===== src/rtl/countdown_timer.sv =====
// Down-counting interval timer: loads a tick count on start, decrements once every
// PRESCALE cycles, pulses o_done on expiry. Define COUNTDOWN_TIMER_PERIODIC_EN for auto-reload.
module countdown_timer #(
    parameter int unsigned PRESCALE = 1
) (
    input  logic        i_clk,
    input  logic        i_rst,
    input  logic        i_start,
    input  logic        i_stop,
    input  logic [31:0] i_load_val,
    input  logic        i_periodic,
    output logic        o_busy,
    output logic [31:0] o_remaining,
    output logic        o_done
);

    typedef enum logic {
        ST_IDLE,
        ST_RUN
    } state_t;

    localparam logic [31:0] LP_LAST = 32'(PRESCALE - 1);

    state_t      r_state;
    logic [31:0] r_prescale;
    logic [31:0] r_remaining;
    logic        r_busy;
    logic        r_done;

    logic        w_tick;
    logic        w_accept_start;
    logic        w_reload;
    logic [31:0] w_reload_val;

    assign w_tick         = (r_state == ST_RUN) && (r_prescale == LP_LAST);
    assign w_accept_start = i_start && !i_stop;

`ifdef COUNTDOWN_TIMER_PERIODIC_EN
    logic [31:0] r_reload;

    always_ff @(posedge i_clk or negedge i_rst) begin
        if (!i_rst) begin
            r_reload <= '0;
        end else if (w_accept_start && (i_load_val != '0)) begin
            r_reload <= i_load_val;
        end
    end

    assign w_reload     = i_periodic;
    assign w_reload_val = r_reload;
`else
    logic w_unused_periodic;

    assign w_unused_periodic = i_periodic;
    assign w_reload          = 1'b0;
    assign w_reload_val      = '0;
`endif

    // NOTE: non-blocking assignments throughout; a later assignment in the same block
    // overrides an earlier one, which is how a restart discards a same-cycle tick.
    always_ff @(posedge i_clk or negedge i_rst) begin
        if (!i_rst) begin
            r_state     <= ST_IDLE;
            r_prescale  <= '0;
            r_remaining <= '0;
            r_busy      <= 1'b0;
            r_done      <= 1'b0;
        end else begin
            r_done <= 1'b0;

            if (r_state == ST_RUN) begin
                if (i_stop) begin
                    r_state <= ST_IDLE;
                    r_busy  <= 1'b0;
                end else if (w_tick) begin
                    r_prescale <= '0;
                    if (r_remaining > 32'd1) begin
                        r_remaining <= r_remaining - 32'd1;
                    end else begin
                        r_done <= 1'b1;
                        if (w_reload) begin
                            r_remaining <= w_reload_val;
                        end else begin
                            r_remaining <= '0;
                            r_state     <= ST_IDLE;
                            r_busy      <= 1'b0;
                        end
                    end
                end else begin
                    r_prescale <= r_prescale + 32'd1;
                end
            end

            // Start behaves identically from IDLE and RUN; an expiry pulse above survives it.
            if (w_accept_start) begin
                r_prescale <= '0;
                if (i_load_val != '0) begin
                    r_state     <= ST_RUN;
                    r_busy      <= 1'b1;
                    r_remaining <= i_load_val;
                end else begin
                    r_state     <= ST_IDLE;
                    r_busy      <= 1'b0;
                    r_remaining <= '0;
                    r_done      <= 1'b1;
                end
            end
        end
    end

    assign o_busy      = r_busy;
    assign o_remaining = r_remaining;
    assign o_done      = r_done;

endmodule


===== config.mk =====
export PLATFORM = asap7
export DESIGN_NAME = countdown_timer
export DESIGN_NICKNAME = d
export VERILOG_FILES = /design/src/rtl/countdown_timer.sv
export SDC_FILE = /design/constraint.sdc
export NUM_CORES = 1
export LEC_CHECK = 0
export BUFFER_PORTS_ARGS = -buffer_cell BUFx2_ASAP7_75t_R
export CAP_MARGIN = 20
export CORE_MARGIN = 1
export CORE_UTILIZATION = 40
export CORNER = TC
export DETAILED_ROUTE_END_ITERATION = 10
export PLACE_DENSITY = 0.68
export SETUP_SLACK_MARGIN = 20.0
export SLEW_MARGIN = 20
export SYNTH_ARGS = -nofsm -noshare
export SYNTH_HDL_FRONTEND = slang
export SYNTH_SLANG_ARGS = --single-unit
export TNS_END_PERCENT = 100

===== constraint.sdc =====
# times in ps, capacitances in fF
create_clock -name i_clk -period 710 [get_ports i_clk]
set_clock_uncertainty 10 [all_clocks]
set_input_delay 0 -clock i_clk [delete_from_list [all_inputs] [get_ports i_clk]]
set_output_delay 0 -clock i_clk [all_outputs]
set_load 5 [all_outputs]

After elaboration in Yosys (flattened, before gate mapping)
Index checks and enable logic that the tools add are counted.

storage, ports and cells
  register bits = 67
  output and inout bits = 34
  logic and storage cells = 48

operators by class
  $add $sub $neg = 2
  magnitude comparators = 1
  equality and inequality tests = 2
  muxes and demuxes = 27
  reduce and logical (&&, ||, !) cells = 11

operators with widths
  operator               number
  $mux 32                10
  $add 32x1->32 const B  1
  $gt 32x1->1 const B    1
  $logic_not 32->1       1
  $reduce_bool 32->1     1
  $sub 32x1->32 const B  1
  $mux 1                 17
  $reduce_and 3->1       2
  $reduce_bool 2->1      2
  $ne 3x3->1 const B     1
  $reduce_bool 3->1      1
  $logic_and 1x1->1      2
  $ne 2x1->1 const B     1
  $reduce_and 2->1       1
  $logic_not 1->1        1

Longest topological paths before layout
Gate-level depths: netlist of the first run.

  depth after elaboration = 7
  mapped depth = 9
  mapped depth without buffers = 6

Worst setup path after synthesis of the first run
OpenSTA, ideal clock, no wires.

  path kind = reg-to-reg
  start point = register r_prescale[7]
  end point = register r_prescale[31]
  arrival = 333.1 ps
  required time = 676.1 ps
  setup slack = 343.0 ps
  stages on the path, launching flop included = 8
  path buffers = 1
  period minus slack after synthesis = 367.0 ps
  cell sequence = DFFASRHQNx1 > OR4x1 > OR5x2 > OR3x1 > BUFx6f > OR5x1 > OA21x2 > NOR2x2

between the ends
  longest elaborated chain between the ends = 6

ends and longest elaborated chain
  element                                                                line  source
  start, declared                                                        25    logic [31:0] r_prescale;
  start signal, assigned                                                 90    r_prescale <= r_prescale + 32'd1;
  parallel branches: the longest is 2 deep, another holds $add 32x1->32  --
  $mux 32 *                                                              75    end else if (w_tick) begin
  $mux 32 *                                                              72    if (i_stop) begin
  $mux 32 *                                                              71    if (r_state == ST_RUN) begin
  $mux 32 *                                                              95    if (w_accept_start) begin

Mark *: on every way between the ends. The select of a mux whose other input is x is not followed.
A chain may end at the register's enable or synchronous reset.

Worst setup path in the final report of the first run
  start point = register r_prescale[0]
  end point = register r_remaining[31], in the netlist o_remaining[31]

between the ends
  longest elaborated chain between the ends = 4

ends and longest elaborated chain
  element                             line  source
  $logic_not 32->1                    35    assign w_tick = (r_state == ST_RUN) && (r_prescale == LP_LAST);
  $logic_and 1x1->1                   35
  $reduce_bool 2->1 (no source line)  --
  $reduce_and 3->1 (no source line)   --
  end signal, assigned                78    r_remaining <= r_remaining - 32'd1;
  end signal, assigned                82    r_remaining <= w_reload_val;
  end signal, assigned                100   r_remaining <= i_load_val;
  end, declared                       26    logic [31:0] r_remaining;

Every way passes these cells.

==> results.md, run 1 <==
- Yosys top cell by area: DFFASRHQNx1
- Overall power: 0.3810 mW
- Setup slack, reg-to-reg: 290 ps
- Tot GR Track Use: 8.725%
- Crit Path Category: flip-flop to flip-flop
- Grt ovf: 0
- Most numerous cell in the Yosys netlist: DFFASRHQNx1
- Clock Latency Late Sink: 64 ps
- Die Span X: 14.34 um
- CP peak stage delay: 87 ps
- Stages on worst setup path: 8
- Synth Instances: 433
- Worst path bufs/invs: 2
- Netlist cell types: 36
- Deepest clock path buffer count: 2
- Post-route ant nets: 0
- CTS tree: built
- Residual DRC: 0
- Post-CTS Hold Fix Bufs: 101
- Final hold viol count: 0
- Final TNS setup: 0 ps
- F_max: 2380 MHz
- Post-CTS sizing: 0
- Hold path start: i_load_val[22]
- Crit path max-delay family: simple AND/OR/NAND/NOR gates
- Root buf cell: BUFx4
- Cell mode on critical path: OA21x2
- DRT Pass-1 Iters: 4
- Vias per Instance: 7.141
- CTS sink count: 67
- Top_reg_cell synth: DFFASRHQNx1
- Vias in the first global route: 5058
- LEAKAGE: 55.98 nW
- CP max-delay cell: DFFASRHQNx1
- Post-synth top cells: DFFASRHQNx1, AO21x1, INVx1
- Final WL: 1466 um
- Req. time, crit path: 759 ps
- Startpoint Class: flip-flop
- Max FO, Critical Path: 24
- Util after Layout: 53.24%
- Global-route wire length before repair: 2360 um
- Worst Hold Path EP: o_remaining[22]
- Reg2reg end: o_remaining[31]
- Die ar.: 205.6 um2
- Slew @ Worst Pin: 214.3 ps
- Critical Path, Cell by Cell: AND4x1, AND5x1, AND5x2, OA21x2, BUFx16f, OA21x2, OAI22x1, BUFx2
- Slew Viols, Final: 0
- Ys Warns: 1
- CTS H-tree lvls: 3
- Placer Congestion: 0.5479
- Clock transition at the registers of the reported paths: 22 ps
- Hpwl dp: 975.9 um
- Largest net degree at the start of global routing: 68
- Max-cap violations: 0
- TritonCTS buffer count: 9
- WL/cell: 1.949 um
- Number of antenna cells inserted: 0
- PwrDens: 4805 nW/um2
- Syn_area_per_cell: 0.1406 um2
- Core area: 148.9 um2
- Count of input and output buffers: 69
- Peak VDD IR: 1353 uV
- RSZ-0062 raised after global routing: false
- Area of the multi-input gates: 31.22 um2
- Worst r2r path cells: 8
- Critical Path AT: 469 ps
- Fillers: 736
- Hold Path Depth: 5
- Initial Util: 40.88%
- Post-CTS setup buffers: 0
- Reg-to-reg startpoint: r_prescale[0]
- Share of cells above drive strength 1: 38.82%
- First DRT Iteration DRCs: 142
- Row count: 45
- Sequential fraction of the synthesis area: 41.71%
- Min Clock Period, post-route: 420.2 ps
- Status: finished clean
- Critical Path End Type: flip-flop
- Netlist Area Pre-Place: 60.89 um2
- Number of nets in the layout: 694
- Hold WC Path Type: primary input to flip-flop
- Vias: 5370
- Area Overhead vs Synth: 30.22%
- Die H: 14.34 um
- Synth top area share: 41.71%
- FFs w/ async S/R, synth: 100.0%
- Yosys reg bits: 67
- Area contributors post-synth: DFFASRHQNx1, AO21x1, OAI21x1
- Crit share post-route: 59.18%
- Slew HR: 33.02%
- Setup Viol. Count Final: 0
- Register area: 25.40 um2
- I/O Pins: 71
[cells by family after synthesis]
kind of cell	synth area share (%)
buffers and inverters	6.944
AOI/OAI and AO/OA	29.36
xor gates and xnor gates	1.317
DFF	41.71
other	0.07184
and+or+nand+nor	20.59
[sequential cells by signal (all words and copies together) (netlist names)]
name,flops
o_busy,1
o_done,1
o_remaining,32
r_prescale,32
r_state,1
[worst max path at each step]
stage                       start               to  slack (ps)
finish              r_prescale[0]  o_remaining[31]         290
global route        r_prescale[0]  o_remaining[31]         285
CTS                 r_prescale[0]  o_remaining[31]         297
detailed placement  r_prescale[0]  o_remaining[30]         306
global placement    r_prescale[0]  o_remaining[30]         253
floorplan           r_prescale[7]   r_prescale[31]         343
[cell type report]
cell class | count | area share, %
Multi-Input combinational cell | 294 | 39.37
Inverter | 43 | 2.372
Timing Repair Buffer | 175 | 16.68
Clock buffer | 14 | 2.335
Sequential cell | 67 | 32.03
Tie cell | 67 | 3.696
Clock inverter | 2 | 0.2023
Tap cell | 90 | 3.310
[worst reg2reg max path: stages (launching register included)]
cell	delay [ps]
DFFASRHQNx1	87
AND4x1	41
AND5x1	43
AND5x2	50
OA21x2	66
BUFx16f	46
OA21x2	35
OAI22x1	13
BUFx2	26
[power breakdown]
group / internal [mW] / total [mW] / switching [mW]
combinational: 0.0652 / 0.149 / 0.0841
clock: 0.0497 / 0.0905 / 0.0409
sequential: 0.112 / 0.141 / 0.0288
[placed cells by master, fill, tap and decap left out, types with 2 or more instances in the layout]
| master | Yosys | routed |
|---|---|---|
| AND2x2 | 19 | 19 |
| AND3x1 | 19 | 19 |
| AND4x1 | 17 | 17 |
| AND5x1 | 4 | 4 |
| AO21x1 | 45 | 45 |
| AO21x2 | 2 | 2 |
| AO22x1 | 10 | 10 |
| AO22x2 | 10 | 10 |
| AO32x1 | 26 | 26 |
| AOI21x1 | 17 | 17 |
| BUFx10 | 0 | 2 |
| BUFx2 | 21 | 171 |
| BUFx3 | 3 | 2 |
| BUFx4 | 0 | 9 |
| BUFx8 | 0 | 3 |
| DFFASRHQNx1 | 67 | 67 |
| INVx1 | 43 | 43 |
| NAND2x1 | 11 | 11 |
| NOR2x1 | 3 | 3 |
| NOR3x1 | 2 | 2 |
| OA21x2 | 18 | 18 |
| OAI21x1 | 30 | 30 |
| OAI22x1 | 2 | 2 |
| OR2x2 | 6 | 6 |
| OR3x1 | 15 | 15 |
| OR4x1 | 16 | 16 |
| OR4x2 | 2 | 2 |
| OR5x1 | 8 | 8 |
| TIEHIx1 | 1 | 67 |
| XOR2x2 | 5 | 5 |
[per-stage QoR]
step	setup WS, ps	instance area, um2	instances	hold WS, ps
2_1_floorplan	343.0	63.77	499	-31.16
3_3_place_gp	253.0	69.26	632	12.62
3_5_place_dp	306.2	69.84	634	13.73
4_1_cts	296.8	79.21	751	0.1796
5_1_grt	285.0	79.29	752	0.3541
6_report	289.8	79.29	752	2.762
[metal layers]
metal	global-route usage [%]	wire length, um	vias up	share of wire (%)
M1	-	-	2000	-
M2	19.35	526	2916	36
M3	17.90	732	386	50
M4	1.808	141	68	9.6
M5	3.511	66	0	4.5
M6	0	0	0	0
M7	0	0	-	0
No activity file was read; power rests on OpenSTA's default activity.
==> run 2, diff against run 1 <==
--- a/config.mk
+++ b/config.mk
@@ -11,7 +11,7 @@
 export CORE_UTILIZATION = 40
 export CORNER = TC
 export DETAILED_ROUTE_END_ITERATION = 10
-export PLACE_DENSITY = 0.68
+export PLACE_DENSITY = 0.7
 export SETUP_SLACK_MARGIN = 20.0
 export SLEW_MARGIN = 20
 export SYNTH_ARGS = -nofsm -noshare
==> constraint.sdc (replaced) <==
# times in ps, capacitances in fF
create_clock -name i_clk -period 370 [get_ports i_clk]
set_clock_uncertainty 10 [all_clocks]
set_input_delay 0 -clock i_clk [delete_from_list [all_inputs] [get_ports i_clk]]
set_output_delay 0 -clock i_clk [all_outputs]
set_load 5 [all_outputs]
==> run 2 against run 1 <==
Compared with the run above:
- the flow now finishes with violations (negative hold slack)
- critical path depth fell by 1
- via count rose by 4.5%
- first-iteration DRC count is 13% lower
- total power increased by 90%
- die area did not move
- worst setup slack worse by 260 ps
- final cell count grew 3.5%
- core utilization up 1.4 points
- flip-flop and latch count did not move
- sequential share of layout area fell by 0.79 points
- combinational power grew 100%
- clock power rose by 71%
- critical path type unchanged
- critical endpoint is now r_prescale[9]
- largest cell class unchanged
==> results.md, run 2 (same netlist as run 1, synthesis figures left out) <==
- Status: finished, violations left
- Failing checks: negative hold slack
- Number of antenna cells inserted: 0 (unchanged)
- Crit Path Category: flip-flop to flip-flop
- Initial Util: 40.88% (unchanged)
- Deepest clock path buffer count: 2 (unchanged)
- Die H: 14.34 um (unchanged)
- Root buf cell: BUFx4
- Grt ovf: 0 (unchanged)
- Crit share post-route: 93.21% (+34 points)
- Final hold viol count: 6 (+6)
- Most frequent cells in the layout: BUFx2, DFFASRHQNx1, TIEHIx1
- WHS: -1.275 ps (-4.037 ps)
- Die ar.: 205.6 um2 (unchanged)
- Min Clock Period, post-route: 344.9 ps (-75.32 ps)
- Hold WC Path Type: primary input to asynchronous set/reset pin
- Part of the power in the clock network: 21.4% (-2.4 points)
- Final WL: 1529 um (+4.3%)
- Core area: 148.9 um2 (unchanged)
- Die Span X: 14.34 um (unchanged)
- Sequential Power Share: 36.4% (-0.6 points)
- Peak VDD IR: 2914 uV (+120%)
- I/O Pins: 71 (unchanged)
- Slew @ Worst Pin: 230.0 ps (+15.69 ps)
- Clock Latency Late Sink: 63 ps (about the same)
- Setup slack, reg-to-reg: 25 ps (-265 ps)
- Post-route ant nets: 0 (unchanged)
- Placer Congestion: 0.5684 (+3.7%)
- Commonest non-fill, non-tap cell in the layout: BUFx2
- Share of cells above drive strength 1: 41.57% (+2.7 points)
- Vias in the first global route: 5040 (-0.36%)
- Largest net degree at the start of global routing: 68 (unchanged)
- Fillers: 746 (+1.4%)
- Hpwl dp: 1007 um (+3.2%)
- Max FO, Critical Path: 8 (-67%)
- Row count: 45 (unchanged)
- First DRT Iteration DRCs: 123 (-13%)
- Slew HR: 28.11% (-4.9 points)
- Reg-to-reg startpoint: r_prescale[4]
- Count of input and output buffers: 69 (unchanged)
- Critical Path End: r_prescale[9]
- RSZ-0062 raised after global routing: true
- Critical Path End Type: flip-flop
- CTS tree: built
- Net load switching power: 0.2945 mW (+92%)
- Pint: 0.4279 mW (+88%)
- CTS H-tree lvls: 3 (unchanged)
- DRT Pass-1 Iters: 4 (unchanged)
- Area Overhead vs Synth: 33.53%
- Reg2reg end: r_prescale[9]
- Slew Viols, Final: 0 (unchanged)
- Critical Path AT: 383 ps (-86 ps)
- Switching Share: 40.76% (+0.40 points)
- Global-route wire length before repair: 2416 um (+2.4%)
- Setup Viol. Count Final: 0 (unchanged)
- LEAKAGE: 60.11 nW (+7.4%)
- Vias per Instance: 7.216 (+1.1%)
- Worst Setup SP: r_prescale[4]
- Worst r2r path cells: 7 (-1)
- CTS sink count: 67 (unchanged)
- Tot GR Track Use: 8.935% (+0.21 points)
- TritonCTS buffer count: 9 (unchanged)
- F_max: 2900 MHz (+22%)
- Startpoint Class: flip-flop
- Final TNS setup: 0 ps (unchanged)
- Comb pwr share: 42.2% (+3.0 points)
- Clock transition at the registers of the reported paths: 21 ps (about the same)
- Req. time, crit path: 408 ps (-351 ps)
- Vias: 5614 (+4.5%)
- Number of nets in the layout: 720 (+3.7%)
- Residual DRC: 0 (unchanged)
- Max-cap violations: 0 (unchanged)
- PwrDens: 8886 nW/um2 (+85%)
- Overall power: 0.7224 mW (+90%)
- WL/cell: 1.965 um (+0.81%)
## run 2: cell types whose count changed in the layout (fill, tap and decap cells not counted), sizes merged
cell / change
BUF: +27
INV: -1
## run 2: layout make-up
cell class	count	area (um2)	share of cell area [%]
clock buffer	15	1.662	2.044
timing repair buffer	201	15.41	18.96
tie	67	2.931	3.605
tap	90	2.624	3.228
clock inverter	1	0.07290	0.08967
multi-input combinational	294	31.32	38.52
inverter	43	1.881	2.313
sequential	67	25.40	31.24
## run 2: how the worst min path moves through the flow
stage,from,endpoint,slack [ps],cells after the start
final,i_rst,r_prescale[22],-1,4
after global routing,i_load_val[0],o_remaining[0],0.2,5
after CTS,i_load_val[27],o_remaining[27],0.06,5
after detailed placement,i_stop,o_done,14,2
after global placement,i_stop,o_done,13,2
after floorplan,i_rst,o_busy,-31,0
## run 2: power by group through the flow
stage	sequential (mW)	clock [mW]	combinational, mW
5_1_grt	0.266	0.163	0.317
6_report	0.263	0.155	0.305
3_3_place_gp	0.265	0	0.279
2_1_floorplan	0.262	0	0.207
4_1_cts	0.262	0.155	0.301
3_5_place_dp	0.266	0	0.281
## run 2: per-stage QoR
step	utilization (%)	instances	setup WS [ps]	hold WS [ps]	cell area [um2]
CTS	54.04	770	20.52	0.05504	80.48
global route	54.59	778	13.19	0.2084	81.30
global placement	48.09	657	21.48	12.78	71.62
finish	54.59	778	25.13	-1.275	81.30
detailed placement	48.09	657	20.64	13.72	71.62
floorplan	-	499	12.02	-31.16	63.77
## run 2: timing repair
| item | in CTS | in global routing |
|---|---|---|
| setup buffers | 0 | 5 |
| gates resized for setup | 1 | 5 |
| pin swaps | 0 | 1 |
| endpoints found under the setup margin | 2 | 33 |
| cloned | 0 | 0 |
| hold buffers | 97 | 3 |
| endpoints found under the hold margin | 105 | 3 |
## run 2: critical path: stages (launching register included)
cell and delay (ps):
DFFASRHQNx1 70, OR5x1 56, BUFx3 25, OR3x2 47, OR3x1 40, OR2x2 29, XOR2x2 33, AND2x2 19
## run 2: metal layers
| metal | global-route usage, % | vias up | wire, um |
|---|---|---|---|
| M3 | 17.65 | 429 | 765 |
| M7 | 0 | - | 0 |
| M4 | 1.998 | 65 | 168 |
| M5 | 3.074 | 4 | 60 |
| M2 | 20.96 | 3064 | 534 |
| M1 | - | 2052 | - |
| M6 | 0 | 0 | 0 |
==> run 3, diff against run 2 <==
--- a/config.mk
+++ b/config.mk
@@ -8,10 +8,11 @@
 export BUFFER_PORTS_ARGS = -buffer_cell BUFx2_ASAP7_75t_R
 export CAP_MARGIN = 20
 export CORE_MARGIN = 1
-export CORE_UTILIZATION = 40
+export CORE_UTILIZATION = 35
 export CORNER = TC
 export DETAILED_ROUTE_END_ITERATION = 10
-export PLACE_DENSITY = 0.7
+export PLACE_DENSITY = 0.64
+export RECOVER_POWER = 50
 export SETUP_SLACK_MARGIN = 20.0
 export SLEW_MARGIN = 20
 export SYNTH_ARGS = -nofsm -noshare
==> run 3 against run 2 <==
Compared with the run above:
- the flow now finishes without violations
- largest power group unchanged
- non-clock buffer count is 17 higher
- fmax is 0.53% higher
- register-to-register slack better by 2 ps
- count of clock-buffer cells in the layout is 1 higher
- die area is 12% higher
- largest cell class unchanged
- total power is 3.8% higher
- wire length is 4.8% higher
- sequential power hardly changed
- critical path type unchanged
- core utilization is 5.3 points lower
==> results.md, run 3 (same netlist as run 1, synthesis figures left out) <==
- Peak VDD IR: 2192 uV (-25%)
- Slew Viols, Final: 0 (unchanged)
- LEAKAGE: 64.22 nW (+6.8%)
- Core area: 170.1 um2 (+14%)
- DRT Pass-1 Iters: 4 (unchanged)
- TritonCTS buffer count: 9 (unchanged)
- Crit share post-route: 92.72% (-0.49 points)
- Vias per Instance: 7.044 (-2.4%)
- Die H: 15.19 um (+5.9%)
- M3 WL post-DR: 770 um (+0.65%)
- Clock transition at the registers of the reported paths: 23 ps (+2 ps)
- Max FO, Critical Path: 8 (unchanged)
- Placer Congestion: 0.5529 (-2.7%)
- Final instance area: 83.81 um2 (+3.1%)
- First DRT Iteration DRCs: 122 (-0.81%)
- Clock Latency Late Sink: 64 ps (about the same)
- Share of cells above drive strength 1: 42.70% (+1.1 points)
- CTS sink count: 67 (unchanged)
- Min Clock Period, post-route: 343.0 ps (-1.821 ps)
- Startpoint Class: flip-flop
- Tot GR Track Use: 8.260% (-0.68 points)
- Final WL: 1603 um (+4.8%)
- Most frequent cells in the layout: BUFx2, DFFASRHQNx1, TIEHIx1
- Crit Path Category: flip-flop to flip-flop
- F_max: 2915 MHz (+0.53%)
- Largest net degree at the start of global routing: 39 (-43%)
- Row count: 48 (+6.7%)
- Util after Layout: 49.28% (-5.3 points)
- Number of antenna cells inserted: 0 (unchanged)
- Pint: 0.4528 mW (+5.8%)
- Vias in the first global route: 5090 (+0.99%)
- Final hold viol count: 0 (-6)
- Area of placed instances: 72.17 um2 (+0.77%)
- Slew @ Worst Pin: 170.4 ps (-59.64 ps)
- Die ar.: 230.7 um2 (+12%)
- Status: finished clean
- CTS H-tree lvls: 3 (unchanged)
- Switching Share: 39.63% (-1.1 points)
- Deepest clock path buffer count: 2 (unchanged)
- Global-route wire length before repair: 2462 um (+1.9%)
- Commonest non-fill, non-tap cell in the layout: BUFx2
- Count of input and output buffers: 69 (unchanged)
- Comb pwr share: 42.3% (about the same)
- PwrDens: 8950 nW/um2 (+0.71%)
- Residual DRC: 0 (unchanged)
- Grt ovf: 0 (unchanged)
- Area Overhead vs Synth: 37.64%
- Root buf cell: BUFx4
- Part of the power in the clock network: 22.7% (+1.3 points)
- Slew HR: 46.75% (+19 points)
- Vias: 5642 (+0.50%)
- Initial Util: 35.80% (-5.1 points)
- Net load switching power: 0.2972 mW (+0.94%)
- Hpwl dp: 1062 um (+5.5%)
- RSZ-0062 raised after global routing: false
- I/O Pins: 71 (unchanged)
- Setup Viol. Count Final: 0 (unchanged)
- Critical Path End Type: flip-flop
- Post-route ant nets: 0 (unchanged)
- Critical Path AT: 380 ps (-3 ps)
- Detail Route M4 WL: 170 um (+1.2%)
- Max-cap violations: 0 (unchanged)
- Sequential Power Share: 34.9% (-1.5 points)
- Hold WC Path Type: primary input to flip-flop
- WL/cell: 2.001 um (+1.8%)
- Die Span X: 15.19 um (+5.9%)
- M2 Wirelength: 594 um (+11%)
- Overall power: 0.7501 mW (+3.8%)
- Number of nets in the layout: 737 (+2.4%)
- Req. time, crit path: 406 ps (about the same)
- Final TNS setup: 0 ps (unchanged)
- CTS tree: built
## run 3: layout make-up
cell class                      count  area [um2]
Tie cell                           67       2.931
Timing Repair Buffer              218       17.54
Fill cell                         878       86.26
Clock buffer                       16       1.968
Sequential cell                    67       25.40
Tap cell                           96       2.799
Multi-Input combinational cell    294       31.29
Inverter                           43       1.881
## run 3: final timing paths
path / from / end / slack [ps] / depth (start not counted)
max: o_remaining[0] / o_remaining[24] / 27 / 6
min: i_load_val[22] / o_remaining[22] / 2 / 5
max reg2reg: o_remaining[0] / o_remaining[24] / 27 / 6
min reg2reg: r_prescale[29] / r_prescale[29] / 54 / 1
max in group asynchronous: i_rst / r_prescale[8] / 273 / 6
min in group asynchronous: i_rst / o_remaining[6] / 14 / 5
## run 3: routing by layer
metal | up-vias | GRT usage [%] | share of wire (%)
M7 | - | 0 | 0
M6 | 0 | 0 | 0
M5 | 0 | 2.585 | 4.2
M4 | 72 | 2.018 | 11
M3 | 428 | 16.32 | 48
M2 | 3056 | 19.34 | 37
M1 | 2086 | - | -
## run 3: power by group through the flow
stage | Combinational (mW) | Clock [mW] | Sequential [mW]
2_1_floorplan | 0.207 | 0 | 0.262
3_3_place_gp | 0.282 | 0 | 0.265
3_5_place_dp | 0.283 | 0 | 0.266
4_1_cts | 0.303 | 0.173 | 0.261
5_1_grt | 0.330 | 0.180 | 0.265
6_report | 0.317 | 0.171 | 0.262
## run 3: timing repair
| action | 4_1_cts | 5_1_grt |
|---|---|---|
| setup endpoints to repair | 11 | 32 |
| hold buffers | 99 | 2 |
| resized for setup | 2 | 15 |
| cloned | 0 | 4 |
| setup buffers | 1 | 11 |
| endpoints found under the hold margin | 67 | 2 |
| pin swaps | 1 | 6 |
## run 3: critical path, cell delays in order, from the launching register on
cell and delay [ps]:
DFFASRHQNx1 79, AND4x1 51, AND5x1 66, AND3x1 48
AO32x1 30, BUFx2 18, AO22x1 22
## run 3: through the flow
step / cells / setup slack [ps] / hold slack, ps
after floorplan: 499 / 12.02 / -31.16
after global placement: 668 / 17.49 / 12.75
after global routing: 801 / 20.43 / 0.6186
final: 801 / 26.95 / 2.181
after detailed placement: 668 / 17.44 / 13.48
after CTS: 784 / 21.33 / 0.2523
